## src/rtl/spi_host_link.sv

```systemverilog
// SPI mode-0 master for the host side of the controller debug link.
// One fixed-width full-duplex transfer per command, plus a sticky interrupt flag.
module spi_host_link #(
  parameter int unsigned CLK_DIV   = 4,
  parameter int unsigned XFER_BITS = 32
) (
  input  logic                 clk,
  input  logic                 reset,
  input  logic                 cmd_valid,
  output logic                 cmd_ready,
  input  logic                 cmd_write,
  input  logic [XFER_BITS-1:0] cmd_data,
  output logic                 rsp_valid,
  output logic [XFER_BITS-1:0] rsp_data,
  output logic                 busy,
  output logic                 sck,
  output logic                 cs,
  output logic                 mosi,
  input  logic                 miso,
  output logic                 rw,
  input  logic                 intr,
  output logic                 intr_pending,
  input  logic                 intr_clear
);
  localparam int unsigned CNT_W = (CLK_DIV > 1) ? $clog2(CLK_DIV) : 1;
  localparam int unsigned BIT_W = $clog2(XFER_BITS + 1);
  localparam logic [CNT_W-1:0] CNT_LAST = CNT_W'(CLK_DIV - 1);

  typedef enum logic [2:0] {IDLE, SETUP, SHIFT, HOLD, GAP} state_t;

  state_t               state_q, state_d;
  logic [CNT_W-1:0]     cnt_q, cnt_d;
  logic [BIT_W-1:0]     bits_q, bits_d;
  logic [XFER_BITS-1:0] tx_q, tx_d;
  logic [XFER_BITS-1:0] rx_q, rx_d;
  logic [XFER_BITS-1:0] rsp_data_d;
  logic sck_d, cs_d, mosi_d, rw_d, cmd_ready_d, busy_d, rsp_valid_d, intr_pending_d;
  logic miso_meta, miso_sync;
  logic intr_meta, intr_sync, intr_prev;
  logic intr_rise;

  assign intr_rise = intr_sync & ~intr_prev;

  // Next-state and next-output logic; every register has a default hold value.
  always_comb begin
    state_d     = state_q;
    cnt_d       = cnt_q;
    bits_d      = bits_q;
    tx_d        = tx_q;
    rx_d        = rx_q;
    sck_d       = sck;
    cs_d        = cs;
    mosi_d      = mosi;
    rw_d        = rw;
    rsp_valid_d = 1'b0;
    rsp_data_d  = rsp_data;
    // A new edge outranks a simultaneous clear so no interrupt is lost.
    intr_pending_d = intr_rise ? 1'b1 : (intr_clear ? 1'b0 : intr_pending);

    case (state_q)
      IDLE: begin
        if (cmd_valid && cmd_ready) begin
          tx_d    = cmd_data;
          rw_d    = cmd_write;
          mosi_d  = cmd_data[XFER_BITS-1];
          cs_d    = 1'b0;
          cnt_d   = '0;
          bits_d  = BIT_W'(XFER_BITS);
          state_d = SETUP;
        end
      end
      SETUP: begin
        if (cnt_q == CNT_LAST) begin
          cnt_d   = '0;
          sck_d   = 1'b1;
          state_d = SHIFT;
        end else begin
          cnt_d = cnt_q + CNT_W'(1);
        end
      end
      SHIFT: begin
        if (cnt_q != CNT_LAST) begin
          cnt_d = cnt_q + CNT_W'(1);
        end else begin
          cnt_d = '0;
          if (sck) begin
            // End of high phase: capture miso, fall sck, advance mosi unless last bit.
            sck_d  = 1'b0;
            rx_d   = {rx_q[XFER_BITS-2:0], miso_sync};
            bits_d = bits_q - BIT_W'(1);
            if (bits_q != BIT_W'(1)) begin
              tx_d   = tx_q << 1;
              mosi_d = tx_q[XFER_BITS-2];
            end
          end else if (bits_q == '0) begin
            state_d = HOLD;
          end else begin
            sck_d = 1'b1;
          end
        end
      end
      HOLD: begin
        if (cnt_q == CNT_LAST) begin
          cnt_d       = '0;
          cs_d        = 1'b1;
          rw_d        = 1'b0;
          mosi_d      = 1'b0;
          rsp_valid_d = 1'b1;
          rsp_data_d  = rx_q;
          state_d     = GAP;
        end else begin
          cnt_d = cnt_q + CNT_W'(1);
        end
      end
      GAP: begin
        if (cnt_q == CNT_LAST) begin
          cnt_d   = '0;
          state_d = IDLE;
        end else begin
          cnt_d = cnt_q + CNT_W'(1);
        end
      end
      default: state_d = IDLE;
    endcase

    cmd_ready_d = (state_d == IDLE);
    busy_d      = (state_d != IDLE);
  end

  // State, link pins, status and synchronizers.
  always_ff @(posedge clk) begin
    if (reset) begin
      state_q      <= IDLE;
      cnt_q        <= '0;
      bits_q       <= '0;
      tx_q         <= '0;
      rx_q         <= '0;
      sck          <= 1'b0;
      cs           <= 1'b1;
      mosi         <= 1'b0;
      rw           <= 1'b0;
      cmd_ready    <= 1'b1;
      busy         <= 1'b0;
      rsp_valid    <= 1'b0;
      rsp_data     <= '0;
      intr_pending <= 1'b0;
      miso_meta    <= 1'b0;
      miso_sync    <= 1'b0;
      intr_meta    <= 1'b0;
      intr_sync    <= 1'b0;
      intr_prev    <= 1'b0;
    end else begin
      state_q      <= state_d;
      cnt_q        <= cnt_d;
      bits_q       <= bits_d;
      tx_q         <= tx_d;
      rx_q         <= rx_d;
      sck          <= sck_d;
      cs           <= cs_d;
      mosi         <= mosi_d;
      rw           <= rw_d;
      cmd_ready    <= cmd_ready_d;
      busy         <= busy_d;
      rsp_valid    <= rsp_valid_d;
      rsp_data     <= rsp_data_d;
      intr_pending <= intr_pending_d;
      miso_meta    <= miso;
      miso_sync    <= miso_meta;
      intr_meta    <= intr;
      intr_sync    <= intr_meta;
      intr_prev    <= intr_sync;
    end
  end

endmodule

```

## config.mk

```make
export PLATFORM = asap7
export DESIGN_NAME = spi_host_link
export DESIGN_NICKNAME = d
export VERILOG_FILES = /design/src/rtl/spi_host_link.sv
export SDC_FILE = /design/constraint.sdc
export NUM_CORES = 1
export LEC_CHECK = 0
export ABC_AREA = 1
export BUFFER_PORTS_ARGS = -buffer_cell BUFx3_ASAP7_75t_R
export CORE_MARGIN = 1
export CORE_UTILIZATION = 60
export CORNER = TC
export CTS_CLUSTER_DIAMETER = 20
export DETAILED_ROUTE_END_ITERATION = 12
export PLACE_DENSITY_LB_ADDON = 0.1
export SETUP_SLACK_MARGIN = 40.0
export SYNTH_ARGS = -nofsm -noshare
export SYNTH_HDL_FRONTEND = slang
export SYNTH_SLANG_ARGS = --single-unit
```

## constraint.sdc

```tcl
# times in ps, capacitances in fF
create_clock -name clk -period 430 [get_ports clk]
set_input_delay 43 -clock clk [delete_from_list [all_inputs] [get_ports clk]]
set_output_delay 43 -clock clk [all_outputs]
set_load 1 [all_outputs]
```

==> results.tsv, run 1 <==
stage	metric	value	unit
floorplan	pin_count	79	
floorplan	die_w	13.6	microns
worst_setup_path	critPathLaunchType	flip-flop	
route	wl_m2	467	microns
synth	synth_top_area_frac	0.429	
floorplan	initial_core_util	0.617	
final_layout	antennaDiodeCount	0	
worst_setup_path	cp_slowest_cell	DFFHQNx1	
sta	skew	4.55	ps
placed_design	dp_hpwl	848	microns
floorplan	row_count	42	
final_layout	areaGrowthSynthToFinish	15.9	%
clock_network	clkLatencyLatePin	82	ps
clock_network	clk_transition_reported_paths	14	ps
clock_network	clock_sinks	119	
worst_setup_path	slowest_delay	71	ps
worst_setup_path	crit_path_end_kind	flip-flop	
synth	synth_compound_area_frac	0.310	
sta	grt_setup_unrepaired	no	
synth	synth_ff_type	DFFHQNx1	
final_layout	multiInputGateArea	38.2	sq um
synth	seq_area_frac_synth	0.429	
power_and_ir_drop	p_per_area	9010	nW/um^2
synth	synth_commonest_cells	DFFHQNx1 (119), INVx1 (95), OA21x2 (70)	
route	postRouteAntennaNets	0	
sta	setup_viol	0	
clock_network	clockBufferDepth	2	
final_layout	drive_above_1_share	0.302	
outcome	run_status	complete, no violations	
synth	netlist_area	80.8	sq um
worst_setup_path	cp.arrival	416	ps
synth	synth.most_common_cell	DFFHQNx1	
grt	grt_pass1_vias	5012	
route	wl_per_cell	1.58	microns
synth	synth_fp_nets	642	
grt	grt_max_degree	62	
clock_network	cts-buffers-inserted	17	
sta	max_freq	2830	MHz
route	viasPerCell	6.60	
clock_network	postCtsSetupBuffers	0	
worst_setup_path	critical_path_buf_inv_count	2	
final_layout	fin_nets	712	
power_and_ir_drop	p_leak	0.0844	uW
sta	timing.final.crit_period	354	ps
grt	grtUsageTotal	0.0869	
synth	synth_cell_types	26	
synth	synthAdderAreaFrac	0	
clock_network	htreeDepth	4	
synth	yosys.area_share.xor_xnor	0	
worst_setup_path	critPathKind	flip-flop to flip-flop	
final_layout	nFillCells	704	
worst_setup_path	crit_path_max_fanout	54	
route	wirelength	1220	microns
final_layout	regArea	34.7	sq um
sta	fin_setup_tns	0	ps
synth	postSynthCellCount	603	
synth	synth.avg_cell_area	0.134	sq um
clock_network	cts_root_buf	BUFx4	
grt	grt_overflow	0	
job	max_cap_viol_count	0	
clock_network	cts_tree	built	
synth	async_flop_share	0	
sta	final_max_slew_viol_count	0	
synth	ys_ff_latch	119	
floorplan	dieArea	185	sq um
synth	yosysTopAreaCell	DFFHQNx1	
sta	finalHoldViolations	0	
placed_design	gp_congestion	0.547	
floorplan	coreArea	131	sq um
synth	ys_warn_count	1	
route	drc	0	
route	route.m4.wl	76	microns
worst_setup_path	required	492	ps
placed_design	placed_area	87.3	sq um
power_and_ir_drop	ir_drop	4.71	mV
worst_setup_path	crit_family	simple AND/OR/NAND/NOR gates	
synth	synth_comb_area_leader	compound AO/OA/AOI/OAI gates	
sta	slew_headroom	0.457	
route	m3_length	628	microns
placed_design	port_buffers	78	
synth	synth-simple-area-share	0.163	
final_layout	stdcell_area	93.7	sq um
route	firstDrtPassIters	3	
worst_setup_path	crit_chain	NAND2x2 -> NOR2x2 -> INVx3 -> BUFx6f -> NAND2x1 -> OAI21x1 -> NAND3x1 -> AOI21x1	
route	via_count	5079	
sta	worstMarginPinSlew	174	ps
synth	synth_area_leaders	DFFHQNx1 (43%), OA21x2 (8.8%), NAND3x1 (6.5%)	
min_path	hold_class	primary input to flip-flop	
grt	grt_pass1_wl	2100	microns
floorplan	fp.dieH	13.6	microns
sta	period_share	0.823	
route	drtIter0Drc	104	
-- worst reg2reg max path, delay by kind of cell, from the launching register on --
kind                   cells  stage delay (ps)
flip-flops                 1               71
AO/OA/AOI/OAI              2               29
AND/OR/NAND/NOR            4              127
buffers and inverters      2              107
-- placed cells by master, fill, tap and decap left out --
| cell | count |
|---|---|
| AND2x2 | 6 |
| AND3x1 | 4 |
| AO21x1 | 40 |
| AO22x1 | 32 |
| AO32x1 | 1 |
| AOI211x1 | 4 |
| AOI21x1 | 41 |
| BUFx10 | 23 |
| BUFx2 | 12 |
| BUFx24 | 1 |
| BUFx3 | 82 |
| BUFx4 | 1 |
| BUFx4f | 2 |
| BUFx6f | 2 |
| DFFHQNx1 | 119 |
| INVx1 | 95 |
| INVx2 | 1 |
| INVx3 | 2 |
| INVx5 | 1 |
| NAND2x1 | 47 |
| NAND2x2 | 3 |
| NAND3x1 | 33 |
| NOR2x1 | 20 |
| NOR2x2 | 1 |
| NOR3x1 | 3 |
| OA21x2 | 70 |
| OAI21x1 | 37 |
| OAI22x1 | 2 |
| OR4x1 | 1 |
-- per-stage QoR --
stage / hold WS [ps] / worst slack, ps / cells / total power, uW / util
after floorplan: 47.5 / 160 / 603 / 445 / -
after global placement: 48.3 / 99.6 / 730 / 456 / 0.667
after detailed placement: 48.7 / 93.8 / 730 / 458 / 0.667
after CTS: 1.77 / 86.5 / 770 / 847 / 0.715
after global routing: 0.787 / 66.2 / 770 / 863 / 0.715
final: 2.64 / 76.2 / 770 / 844 / 0.715
-- path summary, 6_finish.rpt --
check / from / endpoint / slack [ps] / cells after the start
max: state_q[0]$_SDFF_PP0_ / tx_q[6]$_SDFFE_PP0P_ / 76 / 8
min: cmd_data[13] / tx_q[13]$_SDFFE_PP0P_ / 3 / 5
max reg2reg: state_q[0]$_SDFF_PP0_ / tx_q[6]$_SDFFE_PP0P_ / 76 / 8
min reg2reg: miso_sync$_SDFF_PP0_ / rx_q[0]$_SDFFE_PP0P_ / 44 / 1
-- state kept, by name, summed over array words and instances, names as in the netlist, 2 cells and up --
signal and cells:
bits_q 6, state_q 3, tx_q 31, rsp_data 32, rx_q 32, cnt_q 2
-- layout make-up --
type,instances,share of cell area
Clock buffer,30,0.0593
Clock inverter,2,0.00187
Inverter,97,0.0458
Multi-Input combinational cell,345,0.408
Sequential cell,119,0.370
Tap cell,84,0.0262
Timing Repair Buffer,93,0.0881
-- where the power goes --
part / switching (uW) / total [uW] / internal, uW
combinational: 51.2 / 93.1 / 41.9
sequential: 9.57 / 356 / 346
clock: 132 / 395 / 263
-- cells by family (layout without fill, tap and decap cells) --
family,after synthesis,after routing
AO/OA/AOI/OAI,227,227
flip-flops,119,119
AND/OR/NAND/NOR,118,118
buffers and inverters,139,222
-- per-layer routing --
layer | vias up | part of all wire | track usage
M1 | 2130 | - | -
M2 | 2727 | 0.38 | 0.174
M3 | 168 | 0.51 | 0.182
M4 | 54 | 0.062 | 0.0343
M5 | 0 | 0.039 | 0.0342
M6 | 0 | 0 | 0
M7 | - | 0 | 0
-- timing repair --
item,in CTS,in global routing
resized for setup,0,0
hold endpoints to repair,15,0
hold buffers,8,0
setup endpoints to repair,0,0
Note: power is estimated with default switching activity, not from simulation.
==> run 2: changes to the inputs <==
CORE_UTILIZATION = 58   (was 60)
clock period = 360 ps   (was 430 ps; I/O delays follow)
==> run 2 against run 1 <==
  * Global-route usage about the same
  * Hold slack better by 3.3 ps
  * Routed wire length rose by 4.6%
  * Largest power group unchanged
  * Critical path depth down 1
==> results.tsv, run 2 (synthesis gave the netlist of run 1 again) <==
stage	metric	value	unit	change
power_and_ir_drop	p_per_area	10600	nW/um^2	+18%
grt	grt_overflow	0		unchanged
power_and_ir_drop	switching_share	0.227		-0.00137
clock_network	htreeDepth	4		unchanged
worst_setup_path	cp.arrival	381	ps	-34 ps
final_layout	drive_above_1_share	0.340		+0.0381
placed_design	gp_congestion	0.510		-6.7%
sta	slew_headroom	0.523		+0.0652
sta	fin_setup_tns	0	ps	unchanged
worst_setup_path	cpMostUsedCell	NAND2x2		
sta	finalHoldViolations	0		unchanged
grt	grt_pass1_wl	2240	microns	+6.6%
clock_network	clock_sinks	119		unchanged
worst_setup_path	slowest_delay	65	ps	-6 ps
route	via_count	5254		+3.4%
final_layout	stdcell_area	96.7	sq um	+3.3%
power_and_ir_drop	ir_drop	4.68	mV	-0.55%
placed_design	dp_hpwl	840	microns	-0.96%
floorplan	die_w	13.8	microns	+1.5%
floorplan	dieArea	191	sq um	+2.9%
sta	period_share	0.890		+0.0672
final_layout	largestRegisters	rsp_data x32, rx_q x32, tx_q x31		
worst_setup_path	crit_chain	NAND2x2 -> NOR2x2 -> NAND2x2 -> NAND2x2 -> BUFx10 -> AO21x1 -> AOI21x1		
placed_design	port_buffers	78		unchanged
power_and_ir_drop	p_int	793	uW	+22%
floorplan	fp.dieH	13.8	microns	+1.5%
final_layout	antennaDiodeCount	0		unchanged
worst_setup_path	critical_path_buf_inv_count	1		-1
worst_setup_path	crit_family	simple AND/OR/NAND/NOR gates		
min_path	hold_class	primary input to flip-flop		
floorplan	coreArea	137	sq um	+4.3%
sta	worstMarginPinSlew	153	ps	-20.9 ps
job	max_cap_viol_count	0		unchanged
final_layout	final_cell_mix	DFFHQNx1 (119), INVx1 (95), BUFx3 (86)		
route	viasPerCell	6.51		-1.3%
worst_setup_path	cp_slowest_cell	DFFHQNx1		
clock_network	cts_tree	built		
sta	skew	4.83	ps	+0.283 ps
power_and_ir_drop	clkPwrFrac	0.468		about the same
route	wirelength	1280	microns	+4.6%
worst_setup_path	critPathKind	flip-flop to flip-flop		
clock_network	clockBufferDepth	2		unchanged
floorplan	row_count	43		+2.4%
worst_setup_path	crit_path_end_kind	flip-flop		
final_layout	areaGrowthSynthToFinish	19.7	%	
power_and_ir_drop	p_sw	233	uW	+21%
worst_setup_path	crit_path_max_fanout	68		+26%
placed_design	placed_area	87.6	sq um	+0.27%
route	postRouteAntennaNets	0		unchanged
route	wl_per_cell	1.58	microns	-0.21%
sta	setup_viol	0		unchanged
floorplan	initial_core_util	0.591		-0.0254
sta	max_freq	3120	MHz	+10%
final_layout	layout_commonest_cell	DFFHQNx1		
outcome	run_status	complete, no violations		
route	drc	0		unchanged
route	drtIter0Drc	103		-0.96%
clock_network	clk_transition_reported_paths	14	ps	about the same
grt	grtUsageTotal	0.0869		about the same
route	firstDrtPassIters	3		unchanged
sta	grt_setup_unrepaired	no		
clock_network	cts_root_buf	BUFx4		
clock_network	clkLatencyLatePin	82	ps	about the same
sta	hold_slack	5.91	ps	+3.27 ps
power_and_ir_drop	p_leak	0.0877	uW	+4.0%
worst_setup_path	critPathLaunchType	flip-flop		
clock_network	cts-buffers-inserted	17		unchanged
final_layout	fin_nets	749		+5.2%
floorplan	pin_count	79		unchanged
worst_setup_path	required	421	ps	-71 ps
power_and_ir_drop	seqPwrFrac	0.415		-0.007
sta	final_max_slew_viol_count	0		unchanged
grt	grt_pass1_vias	5213		+4.0%
power_and_ir_drop	combinationalPowerShare	0.117		+0.007
grt	grt_max_degree	69		+11%
sta	timing.final.crit_period	320	ps	-33.4 ps
-- run 2: stage by stage --
step,utilization,setup WS (ps),cells,total power [uW]
floorplan,-,89.7,603,532
global placement,0.641,56.1,734,545
detailed placement,0.641,52.4,734,547
CTS,0.705,45.9,804,1030
global route,0.708,38.9,807,1050
finish,0.708,39.6,807,1030
-- run 2: what timing repair did --
item,CTS,global route
hold endpoints to repair,48,1
setup buffers,0,2
endpoints found under the setup margin,0,26
hold buffers,40,1
resized for setup,0,3
-- run 2: path summary, 6_finish.rpt --
check / end / slack, ps / startpoint / cells past startpoint
max: tx_q[19]$_SDFFE_PP0P_ / 40 / state_q[0]$_SDFF_PP0_ / 7
min: sck$_SDFFE_PP0P_ / 6 / reset / 3
max reg2reg: tx_q[19]$_SDFFE_PP0P_ / 40 / state_q[0]$_SDFF_PP0_ / 7
min reg2reg: rx_q[0]$_SDFFE_PP0P_ / 48 / miso_sync$_SDFF_PP0_ / 1
-- run 2: area by class of cell --
class,instances,area [sq um]
clock buffers,27,5.58
multi-input cells,345,38.4
well taps,86,2.51
repair buffers,130,11.0
clock inverters,3,0.219
inverters,97,4.29
flip-flops and latches,119,34.7
fillers,705,39.9
-- run 2: metal layers --
layer	routed length (microns)	GRT usage	vias to the layer above
M1	-	-	2202
M2	515	0.198	2794
M3	629	0.168	200
M4	77	0.0266	58
M5	52	0.0348	0
M6	0	0	0
M7	0	0	-
-- run 2: worst min-delay path, cell delays in order --
cell and delay (ps):
BUFx2 13, BUFx3 35, AOI21x1 14
-- run 2: power by group through the flow --
stage	registers, uW	logic [uW]	clock network (uW)
final	425	120	480
after global routing	426	126	497
after CTS	425	118	485
after detailed placement	437	110	0
after global placement	436	109	0
after floorplan	435	97.2	0
==> run 3: changes to the inputs <==
CORE_UTILIZATION = 45   (was 58)
RECOVER_POWER = 50   (was not set)
==> run 3 against run 2 <==
  * Worst setup slack got worse by 8.5 ps
  * Core utilization is 17 points lower
  * Design area down 1.6%
  * Combinational power hardly changed
  * Fmax down 2.6%
  * Critical path type unchanged
  * Largest power group is now sequential cells
==> results.tsv, run 3 (synthesis gave the netlist of run 1 again) <==
stage	metric	value	unit	change
outcome	run_status	complete, no violations		
floorplan	initial_core_util	0.458		-0.133
placed_design	gp_congestion	0.535		+4.9%
min_path	hold_depth	5		+2
clock_network	cts_root_buf	BUFx4		
worst_setup_path	rrSetupSlack	31	ps	-9 ps
worst_setup_path	required	423	ps	+2 ps
floorplan	row_count	49		+14%
sta	period_share	0.914		+0.0236
clock_network	clock_sinks	119		unchanged
final_layout	largestRegisters	rsp_data x32, rx_q x32, tx_q x31		
power_and_ir_drop	p_per_area	10100	nW/um^2	-5.1%
route	wirelength	1320	microns	+3.4%
route	firstDrtPassIters	3		unchanged
route	viasPerCell	6.37		-2.2%
final_layout	post-route-util	0.539		-0.168
final_layout	regArea	34.7	sq um	unchanged
sta	slew_headroom	0.575		+0.0524
worst_setup_path	cp.arrival	391	ps	+10 ps
worst_setup_path	r2r_cells	7		unchanged
route	drtIter0Drc	64		-38%
clock_network	clockBufferDepth	2		unchanged
final_layout	nFillCells	901		+28%
clock_network	clkLatencyLatePin	82	ps	about the same
job	max_cap_viol_count	0		unchanged
worst_setup_path	crit_family	simple AND/OR/NAND/NOR gates		
route	postRouteAntennaNets	0		unchanged
sta	max_freq	3040	MHz	-2.6%
worst_setup_path	crit_path_max_fanout	68		unchanged
min_path	worstHoldStart	cmd_data[4]		
grt	grt_overflow	0		unchanged
worst_setup_path	crit_chain	NAND2x1 -> NOR2x1 -> NAND2x1 -> NAND2x2 -> BUFx10 -> AO21x1 -> AOI21x1		
route	drc	0		unchanged
final_layout	final_cell_mix	DFFHQNx1 (119), INVx1 (96), BUFx2 (83)		
final_layout	areaGrowthSynthToFinish	17.8	%	
final_layout	multiInputGateArea	38.2	sq um	-0.61%
floorplan	die_w	15.4	microns	+12%
sta	worstMarginPinSlew	136	ps	-16.8 ps
placed_design	dp_hpwl	888	microns	+5.7%
min_path	hold_class	primary input to flip-flop		
grt	grt_max_degree	69		unchanged
worst_setup_path	cpMostUsedCell	NAND2x1		
floorplan	pin_count	79		unchanged
floorplan	fp.dieH	15.4	microns	+12%
sta	setup_viol	0		unchanged
grt	grtUsageTotal	0.0702		-0.0168
route	wl_per_cell	1.62	microns	+2.2%
sta	grt_setup_unrepaired	no		
worst_setup_path	cp_slowest_cell	DFFHQNx1		
clock_network	htreeDepth	4		unchanged
route	via_count	5198		-1.1%
power_and_ir_drop	p_leak	0.0832	uW	-5.2%
final_layout	fin_nets	746		-0.40%
worst_setup_path	crit_path_end_kind	flip-flop		
worst_setup_path	critPathLaunchType	flip-flop		
min_path	whs_endpoint	tx_q[4]$_SDFFE_PP0P_		
worst_setup_path	rr_startpoint	state_q[2]$_SDFF_PP0_		
sta	fin_setup_tns	0	ps	unchanged
final_layout	antennaDiodeCount	0		unchanged
power_and_ir_drop	ir_drop	2.94	mV	-37%
worst_setup_path	slowest_delay	61	ps	-5 ps
worst_setup_path	timing.rr.end	tx_q[25]$_SDFFE_PP0P_		
worst_setup_path	critPathKind	flip-flop to flip-flop		
floorplan	dieArea	237	sq um	+24%
final_layout	drive_above_1_share	0.330		-0.00972
grt	grt_pass1_wl	2240	microns	+0.31%
final_layout	layout_commonest_cell	DFFHQNx1		
clock_network	clk_transition_reported_paths	14	ps	about the same
sta	skew	5.36	ps	+0.527 ps
placed_design	port_buffers	78		unchanged
worst_setup_path	critical_path_buf_inv_count	1		unchanged
clock_network	cts_tree	built		
sta	final_max_slew_viol_count	0		unchanged
floorplan	coreArea	176	sq um	+29%
sta	timing.final.crit_period	329	ps	+8.51 ps
grt	grt_pass1_vias	5137		-1.5%
sta	finalHoldViolations	0		unchanged
clock_network	cts-buffers-inserted	17		unchanged
run 3: cell count changes in the layout (fill, tap and decap cells not counted), sizes merged:
cell,delta
BUF,-5
INV,+2
run 3: metrics by stage:
step           hold slack [ps]  power (uW)  setup WS (ps)  instances  area (sq um)
6_report                  2.67         958           31.1        816          95.2
5_1_grt                  0.105         983           24.3        816          95.2
4_1_cts                   1.23         964           52.0        815          95.8
3_5_place_dp              49.7         548           58.4        747          88.1
3_3_place_gp              48.8         547           60.0        747          88.1
2_1_floorplan             43.0         532           89.7        603          80.8
run 3: report_power, final:
group	internal (uW)	switching, uW
Combinational	54.3	63.7
Sequential	414	11.2
Clock	255	160
Total	723	235
run 3: layout make-up:
cell class                      count  share of cell area
Clock inverter                      5             0.00444
Sequential cell                   119               0.365
Timing Repair Buffer              127               0.108
Tap cell                           98              0.0300
Inverter                           97              0.0449
Multi-Input combinational cell    345               0.401
Clock buffer                       25              0.0470
run 3: routing by layer:
metal,track usage,routed length (microns)
M4,0.0241,69
M5,0.0259,50
M7,0,0
M2,0.150,541
M3,0.142,658
M6,0,0
run 3: how the worst max path moves through the flow:
stage               cells after the start             startpoint  slack [ps]                     to
finish                                  7  state_q[2]$_SDFF_PP0_          31  tx_q[25]$_SDFFE_PP0P_
global placement                        7  state_q[0]$_SDFF_PP0_          60  tx_q[15]$_SDFFE_PP0P_
detailed placement                      7  state_q[0]$_SDFF_PP0_          58  tx_q[17]$_SDFFE_PP0P_
floorplan                               8  state_q[0]$_SDFF_PP0_          90  tx_q[15]$_SDFFE_PP0P_
CTS                                     7  state_q[0]$_SDFF_PP0_          52  tx_q[17]$_SDFFE_PP0P_
global route                            6  state_q[2]$_SDFF_PP0_          24   rx_q[2]$_SDFFE_PP0P_
run 3: worst reg2reg max path: stages (launching register included):
cell and delay (ps):
DFFHQNx1 61, NAND2x1 38, NOR2x1 34, NAND2x1 38, NAND2x2 14, BUFx10 32, AO21x1 82, AOI21x1 12
run 3: what timing repair did:
action                                  4_1_cts  5_1_grt
hold buffers                                 38        0
resized for setup                             0        2
endpoints found under the hold margin        38        0
endpoints found under the setup margin        0       23
setup buffers                                 0        1
